### src/rtl/dmem_arb_pkg.sv
// Shared types for the data-memory arbiter: FSM states, read-owner encoding, mask width.
package dmem_arb_pkg;

    typedef enum logic {
        ARB  = 1'b0,
        LOCK = 1'b1
    } arb_state_e;

    typedef enum logic {
        OWN_M0 = 1'b0,
        OWN_M1 = 1'b1
    } arb_owner_e;

    localparam int MASK_W = 4;

endpackage

### src/rtl/arb_wait_counter.sv
// Saturating 8-bit count of consecutive cycles master 1 was denied; sat_o flags MAX_WAIT.
module arb_wait_counter #(
    parameter int MAX_WAIT = 8
) (
    input  logic       clk_i,
    input  logic       rst_i,
    input  logic       inc_i,
    input  logic       clr_i,
    output logic [7:0] cnt_o,
    output logic       sat_o
);

    localparam logic [7:0] MAX_C = 8'(MAX_WAIT);

    logic [7:0] cnt_r;

    // Counter register: clear wins over increment, and the count holds once saturated.
    always_ff @(posedge clk_i) begin
        if (!rst_i) begin
            cnt_r <= 8'd0;
        end else if (clr_i) begin
            cnt_r <= 8'd0;
        end else if (inc_i && (cnt_r != MAX_C)) begin
            cnt_r <= cnt_r + 8'd1;
        end else begin
            cnt_r <= cnt_r;
        end
    end

    // Saturation flag taken straight from the register.
    always_comb begin
        cnt_o = cnt_r;
        sat_o = (cnt_r == MAX_C);
    end

endmodule

### src/rtl/dmem_arbiter.sv
// Two-master arbiter for the data-memory port: core (m0) has priority, m1 is starvation-bounded.
// Optional locked bursts for m1 are compiled in with `define DMEM_ARB_LOCK_EN.
module dmem_arbiter
    import dmem_arb_pkg::*;
#(
    parameter int DW       = 32,
    parameter int AW       = 32,
    parameter int MAX_WAIT = 8
) (
    input  logic              clk_i,
    input  logic              rst_i,
    input  logic              m0_req_i,
    input  logic              m0_we_i,
    input  logic [AW-1:0]     m0_addr_i,
    input  logic [DW-1:0]     m0_wdata_i,
    input  logic [MASK_W-1:0] m0_mask_i,
    input  logic              m1_req_i,
    input  logic              m1_we_i,
    input  logic [AW-1:0]     m1_addr_i,
    input  logic [DW-1:0]     m1_wdata_i,
    input  logic [MASK_W-1:0] m1_mask_i,
    input  logic              m1_lock_i,
    output logic              m0_gnt_o,
    output logic              m1_gnt_o,
    output logic              m0_rvalid_o,
    output logic              m1_rvalid_o,
    output logic [DW-1:0]     m0_rdata_o,
    output logic [DW-1:0]     m1_rdata_o,
    output logic              core_stall_o,
    output logic              mem_we_o,
    output logic [AW-1:0]     mem_addr_o,
    output logic [DW-1:0]     mem_wdata_o,
    output logic [MASK_W-1:0] mem_mask_o,
    input  logic [DW-1:0]     mem_rdata_i
);

    arb_state_e state_r;
    logic       rd_pend_r;
    arb_owner_e rd_owner_r;
    logic       gnt0_s;
    logic       gnt1_s;
    logic       wait_sat_s;
    logic [7:0] wait_cnt_s;
    logic       locked_s;
    logic       rd_ret0_s;
    logic       rd_ret1_s;

`ifdef DMEM_ARB_LOCK_EN
    assign locked_s = (state_r == LOCK);
`else
    logic unused_lock_s;
    assign unused_lock_s = m1_lock_i;
    assign locked_s      = 1'b0;
`endif

    // Grant decision: same-cycle, nothing while in reset, m1 owns the port while locked.
    always_comb begin
        gnt0_s = 1'b0;
        gnt1_s = 1'b0;
        if (!rst_i) begin
            gnt0_s = 1'b0;
            gnt1_s = 1'b0;
        end else if (locked_s) begin
            gnt1_s = m1_req_i;
        end else begin
            case ({m1_req_i, m0_req_i})
                2'b01:   gnt0_s = 1'b1;
                2'b10:   gnt1_s = 1'b1;
                2'b11: begin
                    gnt1_s = wait_sat_s;
                    gnt0_s = ~wait_sat_s;
                end
                default: begin
                    gnt0_s = 1'b0;
                    gnt1_s = 1'b0;
                end
            endcase
        end
    end

    arb_wait_counter #(
        .MAX_WAIT (MAX_WAIT)
    ) u_wait (
        .clk_i (clk_i),
        .rst_i (rst_i),
        .inc_i (m1_req_i & ~gnt1_s),
        .clr_i (~m1_req_i | gnt1_s),
        .cnt_o (wait_cnt_s),
        .sat_o (wait_sat_s)
    );

    // Arbiter FSM plus read-return bookkeeping.
    always_ff @(posedge clk_i) begin
        if (!rst_i) begin
            state_r    <= ARB;
            rd_pend_r  <= 1'b0;
            rd_owner_r <= OWN_M0;
        end else begin
            rd_pend_r  <= (gnt0_s & ~m0_we_i) | (gnt1_s & ~m1_we_i);
            rd_owner_r <= gnt1_s ? OWN_M1 : OWN_M0;
`ifdef DMEM_ARB_LOCK_EN
            case (state_r)
                ARB:     state_r <= (gnt1_s && m1_lock_i) ? LOCK : ARB;
                LOCK:    state_r <= (!m1_req_i || !m1_lock_i) ? ARB : LOCK;
                default: state_r <= ARB;
            endcase
`else
            state_r <= ARB;
`endif
        end
    end

    // Memory port mux; an idle port still presents m0's address and data.
    always_comb begin
        mem_addr_o  = m0_addr_i;
        mem_wdata_o = m0_wdata_i;
        mem_we_o    = 1'b0;
        mem_mask_o  = {MASK_W{1'b0}};
        case ({gnt1_s, gnt0_s})
            2'b01: begin
                mem_we_o   = m0_we_i;
                mem_mask_o = m0_mask_i;
            end
            2'b10: begin
                mem_addr_o  = m1_addr_i;
                mem_wdata_o = m1_wdata_i;
                mem_we_o    = m1_we_i;
                mem_mask_o  = m1_mask_i;
            end
            default: begin
                mem_we_o   = 1'b0;
                mem_mask_o = {MASK_W{1'b0}};
            end
        endcase
    end

    // Read return: a pending read is dropped if reset is asserted in its return cycle.
    always_comb begin
        rd_ret0_s    = rst_i & rd_pend_r & (rd_owner_r == OWN_M0);
        rd_ret1_s    = rst_i & rd_pend_r & (rd_owner_r == OWN_M1);
        m0_gnt_o     = gnt0_s;
        m1_gnt_o     = gnt1_s;
        core_stall_o = m0_req_i & ~gnt0_s;
        m0_rvalid_o  = rd_ret0_s;
        m1_rvalid_o  = rd_ret1_s;
        m0_rdata_o   = rd_ret0_s ? mem_rdata_i : {DW{1'b0}};
        m1_rdata_o   = rd_ret1_s ? mem_rdata_i : {DW{1'b0}};
    end

endmodule

### config.mk
export PLATFORM = asap7
export DESIGN_NAME = dmem_arbiter
export DESIGN_NICKNAME = d
export VERILOG_FILES = /design/src/rtl/dmem_arb_pkg.sv /design/src/rtl/arb_wait_counter.sv /design/src/rtl/dmem_arbiter.sv
export SDC_FILE = /design/constraint.sdc
export NUM_CORES = 1
export LEC_CHECK = 0
export BUFFER_PORTS_ARGS = -buffer_cell BUFx2_ASAP7_75t_R
export CAP_MARGIN = 20
export CORE_ASPECT_RATIO = 1.2
export CORE_MARGIN = 2
export CORE_UTILIZATION = 33
export CORNER = BC
export DETAILED_ROUTE_END_ITERATION = 8
export GPL_TIMING_DRIVEN = 0
export PLACE_DENSITY = 0.81
export SLEW_MARGIN = 20
export SYNTH_ARGS = -nofsm -noshare
export SYNTH_HDL_FRONTEND = slang
export SYNTH_SLANG_ARGS = --single-unit
### constraint.sdc
# times in ps, capacitances in fF
create_clock -name clk_i -period 270 [get_ports clk_i]
set_input_delay 40.5 -clock clk_i [delete_from_list [all_inputs] [get_ports clk_i]]
set_output_delay 40.5 -clock clk_i [all_outputs]
set_load 3 [all_outputs]
==> tab_implementation.tex, run 1 <==
\begin{tabular}{lr}
\hline
Metric & Value \\
\hline
\multicolumn{2}{l}{\textbf{Run status}} \\
Status & finished clean \\
\multicolumn{2}{l}{\textbf{Final layout}} \\
Diodes inserted & 0 \\
Count of filler cells inserted in the layout & roughly 520 \\
Final core area utilization & 0.650 \\
Share of layout cells above drive strength 1 & 0.824 \\
Area added between synthesis and finish & 87.7\% \\
Total Nets Final & 785 \\
\multicolumn{2}{l}{\textbf{STA}} \\
Slew at the pin with the worst max-slew slack & 35.8 ps \\
Min Clock Period, post-route & about 260 ps \\
Setup violations, final & 0 \\
Max-slew violation count & 0 \\
RSZ-0062 raised after global routing & no \\
Relative slew margins & 0.888 \\
Tcrit/Tclk final & 0.958 \\
Total negative slack for setup checks & 0 ps \\
Final Hold Vio Count & 0 \\
Maximum clock frequency & slightly below 4 GHz \\
Worst setup skew after layout & 1.59 ps \\
\multicolumn{2}{l}{\textbf{Die}} \\
Effective utilization at floorplan & 0.346 \\
Io pins & 313 \\
Die Span X & 12.6 um \\
Placeable core area & 85.2 um2 \\
Die Y & 14.4 um \\
Die ar. & around 180 um2 \\
Rows & 37 \\
\multicolumn{2}{l}{\textbf{Global routing}} \\
Total GRT Usage & 0.111 \\
Global-route wire length before repair & approximately 2500 um \\
Number of global-route vias before repair & 4233 \\
Pin count of the biggest net entering global routing & 11 \\
Total global routing overflow & 0 \\
\multicolumn{2}{l}{\textbf{Pwr}} \\
Power, Total & between 0.0003 and 0.0004 W \\
LEAKAGE & slightly below 40 nW \\
Cell Pwr Density & 5640 nW/um2 \\
Maximum ir drop on the vdd rail & 1.65 mV \\
\multicolumn{2}{l}{\textbf{Critical path}} \\
Worst Path Class, Setup & reg2out \\
Worst-case register-to-register setup slack & 98 ps \\
Maximum fanout count along the critical path & 10 \\
Category of the worst setup path launch point & flip-flop \\
Crit-path slowest cell & DFFHQNx1\_ASAP7\_75t\_R \\
Cells along the critical path & AND4x1, AND5x2, OAI21x1, BUFx6f, BUFx4f, AO21x2, BUFx2 \\
Depth of the worst register-to-register path & 6 \\
Capturing instance or port of the critical path & mem\_wdata\_o[23] \\
Worst reg2reg endpoint & u\_wait.cnt\_o[6] \\
Endpoint arrival time on the critical path & between 200 and 250 ps \\
Cell type group with the largest total delay on the critical path & simple AND/OR/NAND/NOR gates \\
Start point of the critical path & u\_wait.cnt\_o[1] \\
Critical Path Max Stage Delay & between 40 and 50 ps \\
Buffers plus inverters on the worst setup path & 3 \\
Critical Path Sink Type & primary output \\
CP Data Required Time & around 230 ps \\
Number of stages on the worst setup path & 7 \\
Startpoint of the lowest-slack register-to-register path & u\_wait.cnt\_o[3] \\
\multicolumn{2}{l}{\textbf{Yosys}} \\
Synth area leaders & OA211x2\_ASAP7\_75t\_R, AND2x2\_ASAP7\_75t\_R, AO21x1\_ASAP7\_75t\_R \\
Largest family of logic cells by synthesized area & compound AO/OA/AOI/OAI gates \\
Number of standard cells after synthesis & 286 \\
Synthesis warning total & 1 \\
Synth Area per Inst & 0.103 um2 \\
Share of the synthesized area in compound gates (AO/OA/AOI/OAI) & 0.498 \\
Post-Syn Area & 29.5 um2 \\
Leading cell type by number of instances after synthesis & AND2x2\_ASAP7\_75t\_R \\
Yosys top cell by area & OA211x2\_ASAP7\_75t\_R \\
Post-synth net total & 461 \\
Primary flip-flop cell chosen by synthesis mapping & DFFHQNx1\_ASAP7\_75t\_R \\
FFs w/ async S/R, synth & 0 \\
Cell types with the highest counts after synthesis & AND2x2\_ASAP7\_75t\_R, OA211x2\_ASAP7\_75t\_R, AO21x1\_ASAP7\_75t\_R, BUFx2\_ASAP7\_75t\_R \\
Area share of xor/xnor cells in the synthesized design & 0.0217 \\
Share of the synthesized area in the top cell type & 0.257 \\
Basic-gate share of the synthesized area counting and, or, nand and nor cells & 0.270 \\
Synthesized-area fraction occupied by adder cells & 0 \\
Unique cell type count in the Yosys netlist & 23 \\
Number of storage elements in the synthesis netlist & 10 \\
Post-synthesis sequential area ratio & 0.0988 \\
\multicolumn{2}{l}{\textbf{Clocking}} \\
Number of clock sinks & 10 \\
Clock tree from TritonCTS & built \\
Root cell of the clock tree & BUFx2\_ASAP7\_75t\_R \\
Worst skew pair latency & 30 ps \\
CTS H-tree lvls & 1 \\
Number of buffers created by CTS & 3 \\
Maximum clock path buffer count & 2 \\
Clock Pin Slew Worst Setup and Hold Paths & 15 ps \\
Number of hold-repair buffers added at the cts stage & 0 \\
\multicolumn{2}{l}{\textbf{Drt}} \\
Number of DRC markers after the initial detailed-route iteration & 124 \\
Number of nets still failing antenna checks after routing & 0 \\
Total length of routed wires & roughly 1800 um \\
First-pass iteration count of the detailed router & 4 \\
Total number of vias & 4461 \\
Detail-routed net length per standard cell & about 2.6 um \\
DRC violation count after routing & 0 \\
Per-cell via count in the routed design & between 6 and 7 \\
\multicolumn{2}{l}{\textbf{Placement}} \\
Final Wtd Congestion & 0.605 \\
PortBufs & 311 \\
Dpl hpwl & between 1500 and 2000 um \\
\multicolumn{2}{l}{\textbf{Job}} \\
Max capacitance violation total & 0 \\
\multicolumn{2}{l}{\textbf{Hold path}} \\
Kind of path behind the tightest hold check & in2reg \\
\hline
\end{tabular}
-- routing by layer --
layer	vias up	wire (um)	global-route usage
M7	-	0	0
M1	1692	-	-
M6	0	0	0
M4	196	347	0.0951
M3	496	696	0.193
M5	0	227	0.0791
M2	2077	498	0.187
-- kinds of logic after synthesis --
kind of cell / Yosys count
AOI/OAI and AO/OA: 141
xor gates and xnor gates: 4
buffers and inverters: 44
DFF: 10
and+or+nand+nor: 87
-- power by group --
group,internal [W],leakage [nW],total [W],switching (W)
logic,0.000115,36.6,0.000211,0.0000957
clock network,0.0000238,0.217,0.0000446,0.0000209
registers,0.0000567,1.69,0.0000571,0.000000386
-- worst register-to-register path: stages, from the launching register on --
cell                  delay (ps)
DFFHQNx1_ASAP7_75t_R          40
INVx1_ASAP7_75t_R             15
AND5x2_ASAP7_75t_R            32
BUFx6f_ASAP7_75t_R            18
BUFx3_ASAP7_75t_R             15
OR3x1_ASAP7_75t_R             32
NOR2x1_ASAP7_75t_R            11
-- timing repair --
action,in CTS,in global routing
setup endpoints to repair,48,48
gates resized for setup,1,0
setup buffers,3,5
pin swaps,0,2
-- worst min path at each step --
stage / from / endpoint / slack, ps / depth (start not counted)
5_1_grt: m0_we_i / rd_pend_r / 14 / 2
2_1_floorplan: m1_we_i / rd_pend_r / 36 / 1
6_report: m0_we_i / rd_pend_r / 16 / 2
4_1_cts: m0_we_i / rd_pend_r / 15 / 2
3_5_place_dp: u_wait.cnt_o[0] / u_wait.cnt_o[0] / 49 / 1
3_3_place_gp: u_wait.cnt_o[0] / u_wait.cnt_o[0] / 48 / 1
-- sequential cells by signal, summed over array words and instances, names as in the netlist --
| name | flops |
|---|---|
| rd_owner_r | 1 |
| rd_pend_r | 1 |
| u_wait.cnt_o | 8 |
-- layout by cell type, fill, tap and decap left out, drive strengths merged --
cell	Yosys	routed
AND2	67	67
AND3	3	3
AND4	3	3
AND5	2	2
AO21	67	67
AO22	5	5
BUF	34	357
DFFHQN	10	10
INV	10	10
NAND2	1	1
NAND3	1	1
NOR2	6	6
OA211	65	65
OAI21	3	3
OAI22	1	1
OR3	3	3
OR4	1	1
XNOR2	4	4
-- area by class of cell --
type / instances / area [um2] / area share
multi-input combinational: 232 / 23.3 / 0.421
tap: 74 / 2.16 / 0.0389
buffer: 34 / 2.86 / 0.0516
inverter: 10 / 0.437 / 0.00789
clock buffer: 4 / 0.335 / 0.00605
timing repair buffer: 319 / 23.4 / 0.422
sequential: 10 / 2.93 / 0.0529
-- stage by stage --
step	std cells	setup slack, ps	instance area [um2]	hold WS (ps)
6_report	683	11.3	55.4	15.9
5_1_grt	683	2.67	55.4	13.7
3_5_place_dp	671	26.4	54.4	49.0
2_1_floorplan	286	51.2	29.5	35.5
4_1_cts	678	1.95	55.0	15.0
3_3_place_gp	671	27.0	54.4	48.3
No activity file was read; power rests on OpenSTA's default activity.
==> inputs of run 2 (changes only) <==
--- a/config.mk
+++ b/config.mk
@@ -5,6 +5,7 @@
 export SDC_FILE = /design/constraint.sdc
 export NUM_CORES = 1
 export LEC_CHECK = 0
+export ABC_CLOCK_PERIOD_IN_PS = 330
 export BUFFER_PORTS_ARGS = -buffer_cell BUFx2_ASAP7_75t_R
 export CAP_MARGIN = 20
 export CORE_ASPECT_RATIO = 1.2
==> constraint.sdc (replaced) <==
# times in ps, capacitances in fF
create_clock -name clk_i -period 330 [get_ports clk_i]
set_input_delay 49.5 -clock clk_i [delete_from_list [all_inputs] [get_ports clk_i]]
set_output_delay 49.5 -clock clk_i [all_outputs]
set_load 3 [all_outputs]
==> run 2 against run 1 <==
Via count down 1.9%. Critical endpoint unchanged. Combinational power down 19%. Hold slack better by 9.1 ps. Sequential power down 18%. Die area unchanged. Non-clock buffer count down 8. Worst setup slack better by 32 ps. Clock power down 19%. Final cell count down 1.2%. Final area down 1.3%. Critical path depth unchanged.
==> tab_implementation.tex, run 2 (synthesis gave the netlist of run 1 again) <==
\begin{tabular}{lr}
\hline
Metric & Value \\
\hline
\multicolumn{2}{l}{\textbf{Die}} \\
Effective utilization at floorplan & 0.346 \\
Die Span X & $\sim$13 um \\
Die Y & 14.4 um \\
Rows & 37 \\
Io pins & 313 \\
Die ar. & approximately 180 um2 \\
Placeable core area & 85.2 um2 \\
\multicolumn{2}{l}{\textbf{Critical path}} \\
Start point of the critical path & u\_wait.cnt\_o[0] \\
Startpoint of the lowest-slack register-to-register path & u\_wait.cnt\_o[0] \\
Critical Path Sink Type & primary output \\
CP Data Required Time & 281 ps \\
Worst-case register-to-register setup slack & 149 ps \\
Category of the worst setup path launch point & flip-flop \\
Endpoint arrival time on the critical path & between 200 and 250 ps \\
Worst Path Class, Setup & reg2out \\
Maximum fanout count along the critical path & 10 \\
\multicolumn{2}{l}{\textbf{Placement}} \\
Cell area reported after detailed placement & 54.4 um2 \\
Final Wtd Congestion & approximately 0.6 \\
Dpl hpwl & 1600 um \\
PortBufs & 311 \\
Placed Cells incl. Taps & 671 \\
Post-Place Worst Slack & slightly below 80 ps \\
\multicolumn{2}{l}{\textbf{Pwr}} \\
Maximum ir drop on the vdd rail & 1.07 mV \\
LEAKAGE & 37.4 nW \\
Cell Pwr Density & roughly 4700 nW/um2 \\
Power, Total & 0.000255 W \\
\multicolumn{2}{l}{\textbf{STA}} \\
Max-slew violation count & 0 \\
Worst setup skew after layout & 1.65 ps \\
Final Hold Vio Count & 0 \\
Relative slew margins & 0.884 \\
Tcrit/Tclk final & 0.869 \\
Crit path setup slack, layout & 43.3 ps \\
RSZ-0062 raised after global routing & no \\
Slew at the pin with the worst max-slew slack & 37.2 ps \\
Setup violations, final & 0 \\
Min Clock Period, post-route & 287 ps \\
Maximum clock frequency & 3.49 GHz \\
Total negative slack for setup checks & 0 ps \\
\multicolumn{2}{l}{\textbf{Clocking}} \\
Setup Buffers After CTS & 0 \\
Cts repair resizes & 0 \\
Number of hold-repair buffers added at the cts stage & 0 \\
Worst skew pair latency & 30 ps \\
Clock Pin Slew Worst Setup and Hold Paths & 15 ps \\
Root cell of the clock tree & BUFx2\_ASAP7\_75t\_R \\
Maximum clock path buffer count & 2 \\
CTS H-tree lvls & 1 \\
Clock tree from TritonCTS & built \\
Number of buffers created by CTS & 3 \\
Number of clock sinks & 10 \\
\multicolumn{2}{l}{\textbf{Global routing}} \\
Total global routing overflow & 0 \\
Pin count of the biggest net entering global routing & 11 \\
Total GRT Usage & 0.111 \\
Number of global-route vias before repair & approximately 4200 \\
Global-route wire length before repair & $\sim$2500 um \\
\multicolumn{2}{l}{\textbf{Final layout}} \\
Diodes inserted & 0 \\
Total Nets Final & 777 \\
Share of layout cells above drive strength 1 & 0.820 \\
Leading cell type in the layout, fill and taps excluded & BUFx2\_ASAP7\_75t\_R \\
Area added between synthesis and finish & 85.2\% \\
Top library cells by usage in the layout, fill and taps aside & BUFx2\_ASAP7\_75t\_R, AND2x2\_ASAP7\_75t\_R, OA211x2\_ASAP7\_75t\_R \\
Finished Layout Cells & 675 \\
Area of all placed cells without fillers & 54.7 um2 \\
Max reg flops & 8 \\
\multicolumn{2}{l}{\textbf{Drt}} \\
Number of DRC markers after the initial detailed-route iteration & 145 \\
Detail-routed net length per standard cell & 2.61 um \\
Number of nets still failing antenna checks after routing & 0 \\
First-pass iteration count of the detailed router & 4 \\
DRC violation count after routing & 0 \\
Total length of routed wires & roughly 1800 um \\
Per-cell via count in the routed design & 6.48 \\
Total number of vias & 4375 \\
\multicolumn{2}{l}{\textbf{Hold path}} \\
Hold Startpoint & m0\_we\_i \\
Kind of path behind the tightest hold check & in2reg \\
\multicolumn{2}{l}{\textbf{Job}} \\
Max capacitance violation total & 0 \\
\multicolumn{2}{l}{\textbf{Run status}} \\
Status & finished clean \\
\hline
\end{tabular}
[run 2: metrics by stage]
step | utilization | hold WS (ps)
final | 0.642 | 25.0
after global routing | 0.642 | 22.6
after CTS | 0.642 | 24.0
after detailed placement | 0.638 | 49.0
after global placement | 0.638 | 48.3
after floorplan | - | 44.5
[run 2: cell type report]
cell class | count | area [um2]
flip-flops and latches | 10 | 2.92
inverters | 10 | 0.437
plain buffers | 34 | 2.86
well taps | 74 | 2.16
clock buffers | 4 | 0.335
repair buffers | 311 | 22.7
multi-input cells | 232 | 23.3
fillers | 522 | 30.5
[run 2: where the power goes]
part	switching, W	internal, W
logic	0.0000779	0.0000936
registers	0.000000570	0.0000463
clock network	0.0000169	0.0000194
total	0.0000953	0.000159
[run 2: path summary, 6_finish.rpt]
| path | to | cells after the start |
|---|---|---|
| worst min register to register | u_wait.cnt_o[0] | 1 |
| worst max-delay path | mem_wdata_o[23] | 7 |
| worst max register to register | rd_pend_r | 5 |
| worst min-delay path | rd_pend_r | 2 |
[run 2: metal layers]
| metal | global-route usage | vias up | wire [um] |
|---|---|---|---|
| M1 | - | 1676 | - |
| M2 | 0.186 | 2027 | 501 |
| M3 | 0.192 | 480 | 686 |
| M4 | 0.0951 | 190 | 342 |
| M5 | 0.0791 | 2 | 231 |
| M6 | 0 | 0 | 0 |
| M7 | 0 | - | 0 |
[run 2: worst max-delay path, stage by stage (launching register included)]
cell	delay, ps
DFFHQNx1_ASAP7_75t_R	50
AND4x1_ASAP7_75t_R	28
AND5x2_ASAP7_75t_R	36
OAI21x1_ASAP7_75t_R	15
BUFx6f_ASAP7_75t_R	20
BUFx4f_ASAP7_75t_R	19
AO21x2_ASAP7_75t_R	18
BUFx2_ASAP7_75t_R	17
==> inputs of run 3 (changes only) <==
--- a/config.mk
+++ b/config.mk
@@ -5,16 +5,16 @@
 export SDC_FILE = /design/constraint.sdc
 export NUM_CORES = 1
 export LEC_CHECK = 0
-export ABC_CLOCK_PERIOD_IN_PS = 330
+export ABC_CLOCK_PERIOD_IN_PS = 250
 export BUFFER_PORTS_ARGS = -buffer_cell BUFx2_ASAP7_75t_R
 export CAP_MARGIN = 20
 export CORE_ASPECT_RATIO = 1.2
 export CORE_MARGIN = 2
-export CORE_UTILIZATION = 33
+export CORE_UTILIZATION = 31
 export CORNER = BC
 export DETAILED_ROUTE_END_ITERATION = 8
 export GPL_TIMING_DRIVEN = 0
-export PLACE_DENSITY = 0.81
+export PLACE_DENSITY = 0.8
 export SLEW_MARGIN = 20
 export SYNTH_ARGS = -nofsm -noshare
 export SYNTH_HDL_FRONTEND = slang
==> constraint.sdc (replaced) <==
# times in ps, capacitances in fF
create_clock -name clk_i -period 250 [get_ports clk_i]
set_input_delay 37.5 -clock clk_i [delete_from_list [all_inputs] [get_ports clk_i]]
set_output_delay 37.5 -clock clk_i [all_outputs]
set_load 3 [all_outputs]
==> run 3 against run 2 <==
The run now ends with setup timing unresolved. Count of clock-buffer cells in the layout fell by 1. Critical endpoint is now mem_addr_o[4]. Utilization fell by 2.0 points. Final area rose by 6.1%.
==> tab_implementation.tex, run 3 (synthesis gave the netlist of run 1 again) <==
\begin{tabular}{lr}
\hline
Metric & Value \\
\hline
\multicolumn{2}{l}{\textbf{Run status}} \\
Status & finished, violations left \\
Violated checks & setup timing \\
\multicolumn{2}{l}{\textbf{Final layout}} \\
Total Nets Final & approximately 800 \\
Share of layout cells above drive strength 1 & 0.830 \\
Finished Layout Cells & 690 \\
Top library cells by usage in the layout, fill and taps aside & BUFx2\_ASAP7\_75t\_R, AND2x2\_ASAP7\_75t\_R, OA211x2\_ASAP7\_75t\_R \\
Max reg flops & 8 \\
Leading cell type in the layout, fill and taps excluded & BUFx2\_ASAP7\_75t\_R \\
Diodes inserted & 0 \\
Area added between synthesis and finish & 96.5\% \\
Count of filler cells inserted in the layout & 526 \\
\multicolumn{2}{l}{\textbf{Clocking}} \\
Clock tree from TritonCTS & built \\
Clock Pin Slew Worst Setup and Hold Paths & 14 ps \\
Number of hold-repair buffers added at the cts stage & 0 \\
Number of clock sinks & 10 \\
CTS H-tree lvls & 1 \\
Root cell of the clock tree & BUFx2\_ASAP7\_75t\_R \\
Maximum clock path buffer count & 2 \\
Number of buffers created by CTS & 3 \\
Worst skew pair latency & 29 ps \\
\multicolumn{2}{l}{\textbf{Drt}} \\
First-pass iteration count of the detailed router & 4 \\
Number of DRC markers after the initial detailed-route iteration & around 110 \\
Number of nets still failing antenna checks after routing & 0 \\
Total number of vias & $\sim$4500 \\
Total length of routed wires & 1770 um \\
DRC violation count after routing & 0 \\
Per-cell via count in the routed design & 6.46 \\
Detail-routed net length per standard cell & 2.56 um \\
\multicolumn{2}{l}{\textbf{Global routing}} \\
Number of global-route vias before repair & 4173 \\
Pin count of the biggest net entering global routing & 11 \\
Global-route wire length before repair & 2390 um \\
Total global routing overflow & 0 \\
Total GRT Usage & 0.0999 \\
\multicolumn{2}{l}{\textbf{STA}} \\
Crit path setup slack, layout & -2.25 ps \\
RSZ-0062 raised after global routing & yes \\
Max-slew violation count & 0 \\
Setup violations, final & 26 \\
Tcrit/Tclk final & 1.01 \\
Maximum clock frequency & 3.96 GHz \\
Final Hold Vio Count & 0 \\
Relative slew margins & 0.889 \\
Worst setup skew after layout & 1.71 ps \\
Min Clock Period, post-route & 252 ps \\
Slew at the pin with the worst max-slew slack & 35.4 ps \\
\multicolumn{2}{l}{\textbf{Critical path}} \\
Maximum fanout count along the critical path & 5 \\
Worst Path Class, Setup & reg2out \\
Critical Path Max Stage Delay & 43 ps \\
Start point of the critical path & u\_wait.cnt\_o[0] \\
Crit-path slowest cell & DFFHQNx2\_ASAP7\_75t\_R \\
Endpoint arrival time on the critical path & 215 ps \\
CP Data Required Time & 213 ps \\
Category of the worst setup path launch point & flip-flop \\
Startpoint of the lowest-slack register-to-register path & u\_wait.cnt\_o[3] \\
Critical Path Sink Type & primary output \\
Depth of the worst register-to-register path & 6 \\
Cells along the critical path & AND4x1, AND5x2, OAI21x1, BUFx3, BUFx12f, AO21x2, BUFx6f \\
\multicolumn{2}{l}{\textbf{Die}} \\
Die Span X & 12.9 um \\
Die ar. & between 150 and 200 um2 \\
Io pins & approximately 310 \\
Rows & 39 \\
Die Y & 14.7 um \\
Placeable core area & just over 90 um2 \\
Effective utilization at floorplan & 0.317 \\
\multicolumn{2}{l}{\textbf{Hold path}} \\
Hold Startpoint & m0\_we\_i \\
Hold Path Cell Cnt & 2 \\
Kind of path behind the tightest hold check & in2reg \\
\multicolumn{2}{l}{\textbf{Pwr}} \\
Maximum ir drop on the vdd rail & 1.81 mV \\
LEAKAGE & 42.7 nW \\
Cell Pwr Density & 5960 nW/um2 \\
Power, Total & 0.000346 W \\
\multicolumn{2}{l}{\textbf{Placement}} \\
Dpl hpwl & 1560 um \\
Final Wtd Congestion & 0.573 \\
Placed Cells incl. Taps & around 680 \\
Post-Place Worst Slack & 8.52 ps \\
PortBufs & between 300 and 400 \\
\multicolumn{2}{l}{\textbf{Job}} \\
Max capacitance violation total & 0 \\
\hline
\end{tabular}
-- run 3: routing by layer --
metal  wire length [um]  vias to the layer above  global-route usage
M6                    0                        0                   0
M7                    0                        -                   0
M2                  505                     2086               0.174
M4                  281                      205              0.0593
M5                  252                        0              0.0701
M3                  728                      465               0.191
M1                    -                     1699                   -
-- run 3: critical path, delay by kind of cell (launching register included) --
family	cells	cell delay [ps]
AOI/OAI and AO/OA	2	35
buffers and inverters	3	52
DFF	1	43
and+or+nand+nor	2	53
-- run 3: final timing paths --
check / to / slack (ps)
worst max register to register: u_wait.cnt_o[2] / 78
worst min-delay path: rd_pend_r / 15
worst min register to register: u_wait.cnt_o[5] / 50
worst max-delay path: mem_addr_o[4] / -2
-- run 3: layout make-up --
cell class | count | area (um2) | share of cell area
buffer | 34 | 3.70 | 0.0638
tap | 78 | 2.27 | 0.0392
multi-input combinational | 232 | 23.3 | 0.402
clock buffer | 3 | 0.219 | 0.00377
sequential | 10 | 2.93 | 0.0505
inverter | 10 | 0.467 | 0.00804
timing repair buffer | 323 | 25.1 | 0.432
-- run 3: through the flow --
| step | util | hold WS [ps] | cell area [um2] | setup TNS (ps) |
|---|---|---|---|---|
| after global routing | 0.622 | 14.0 | 58.0 | -451 |
| after detailed placement | 0.584 | 46.4 | 54.5 | 0 |
| final | 0.622 | 15.0 | 58.0 | -25.0 |
| after global placement | 0.584 | 46.2 | 54.5 | 0 |
| after floorplan | - | 32.5 | 29.5 | 0 |
| after CTS | 0.597 | 15.0 | 55.7 | -8.15 |
-- run 3: timing repair --
action / CTS / global route
setup endpoints to repair: 69 / 69
pin swaps: 2 / 1
gates resized for setup: 16 / 73
cloned: 0 / 3
setup buffers: 7 / 2
-- run 3: power breakdown --
part           switching (W)  internal [W]   total, W
Combinational       0.000107      0.000141   0.000248
Sequential       0.000000442     0.0000614  0.0000618
Clock              0.0000196     0.0000162  0.0000357
Total               0.000127      0.000219   0.000346
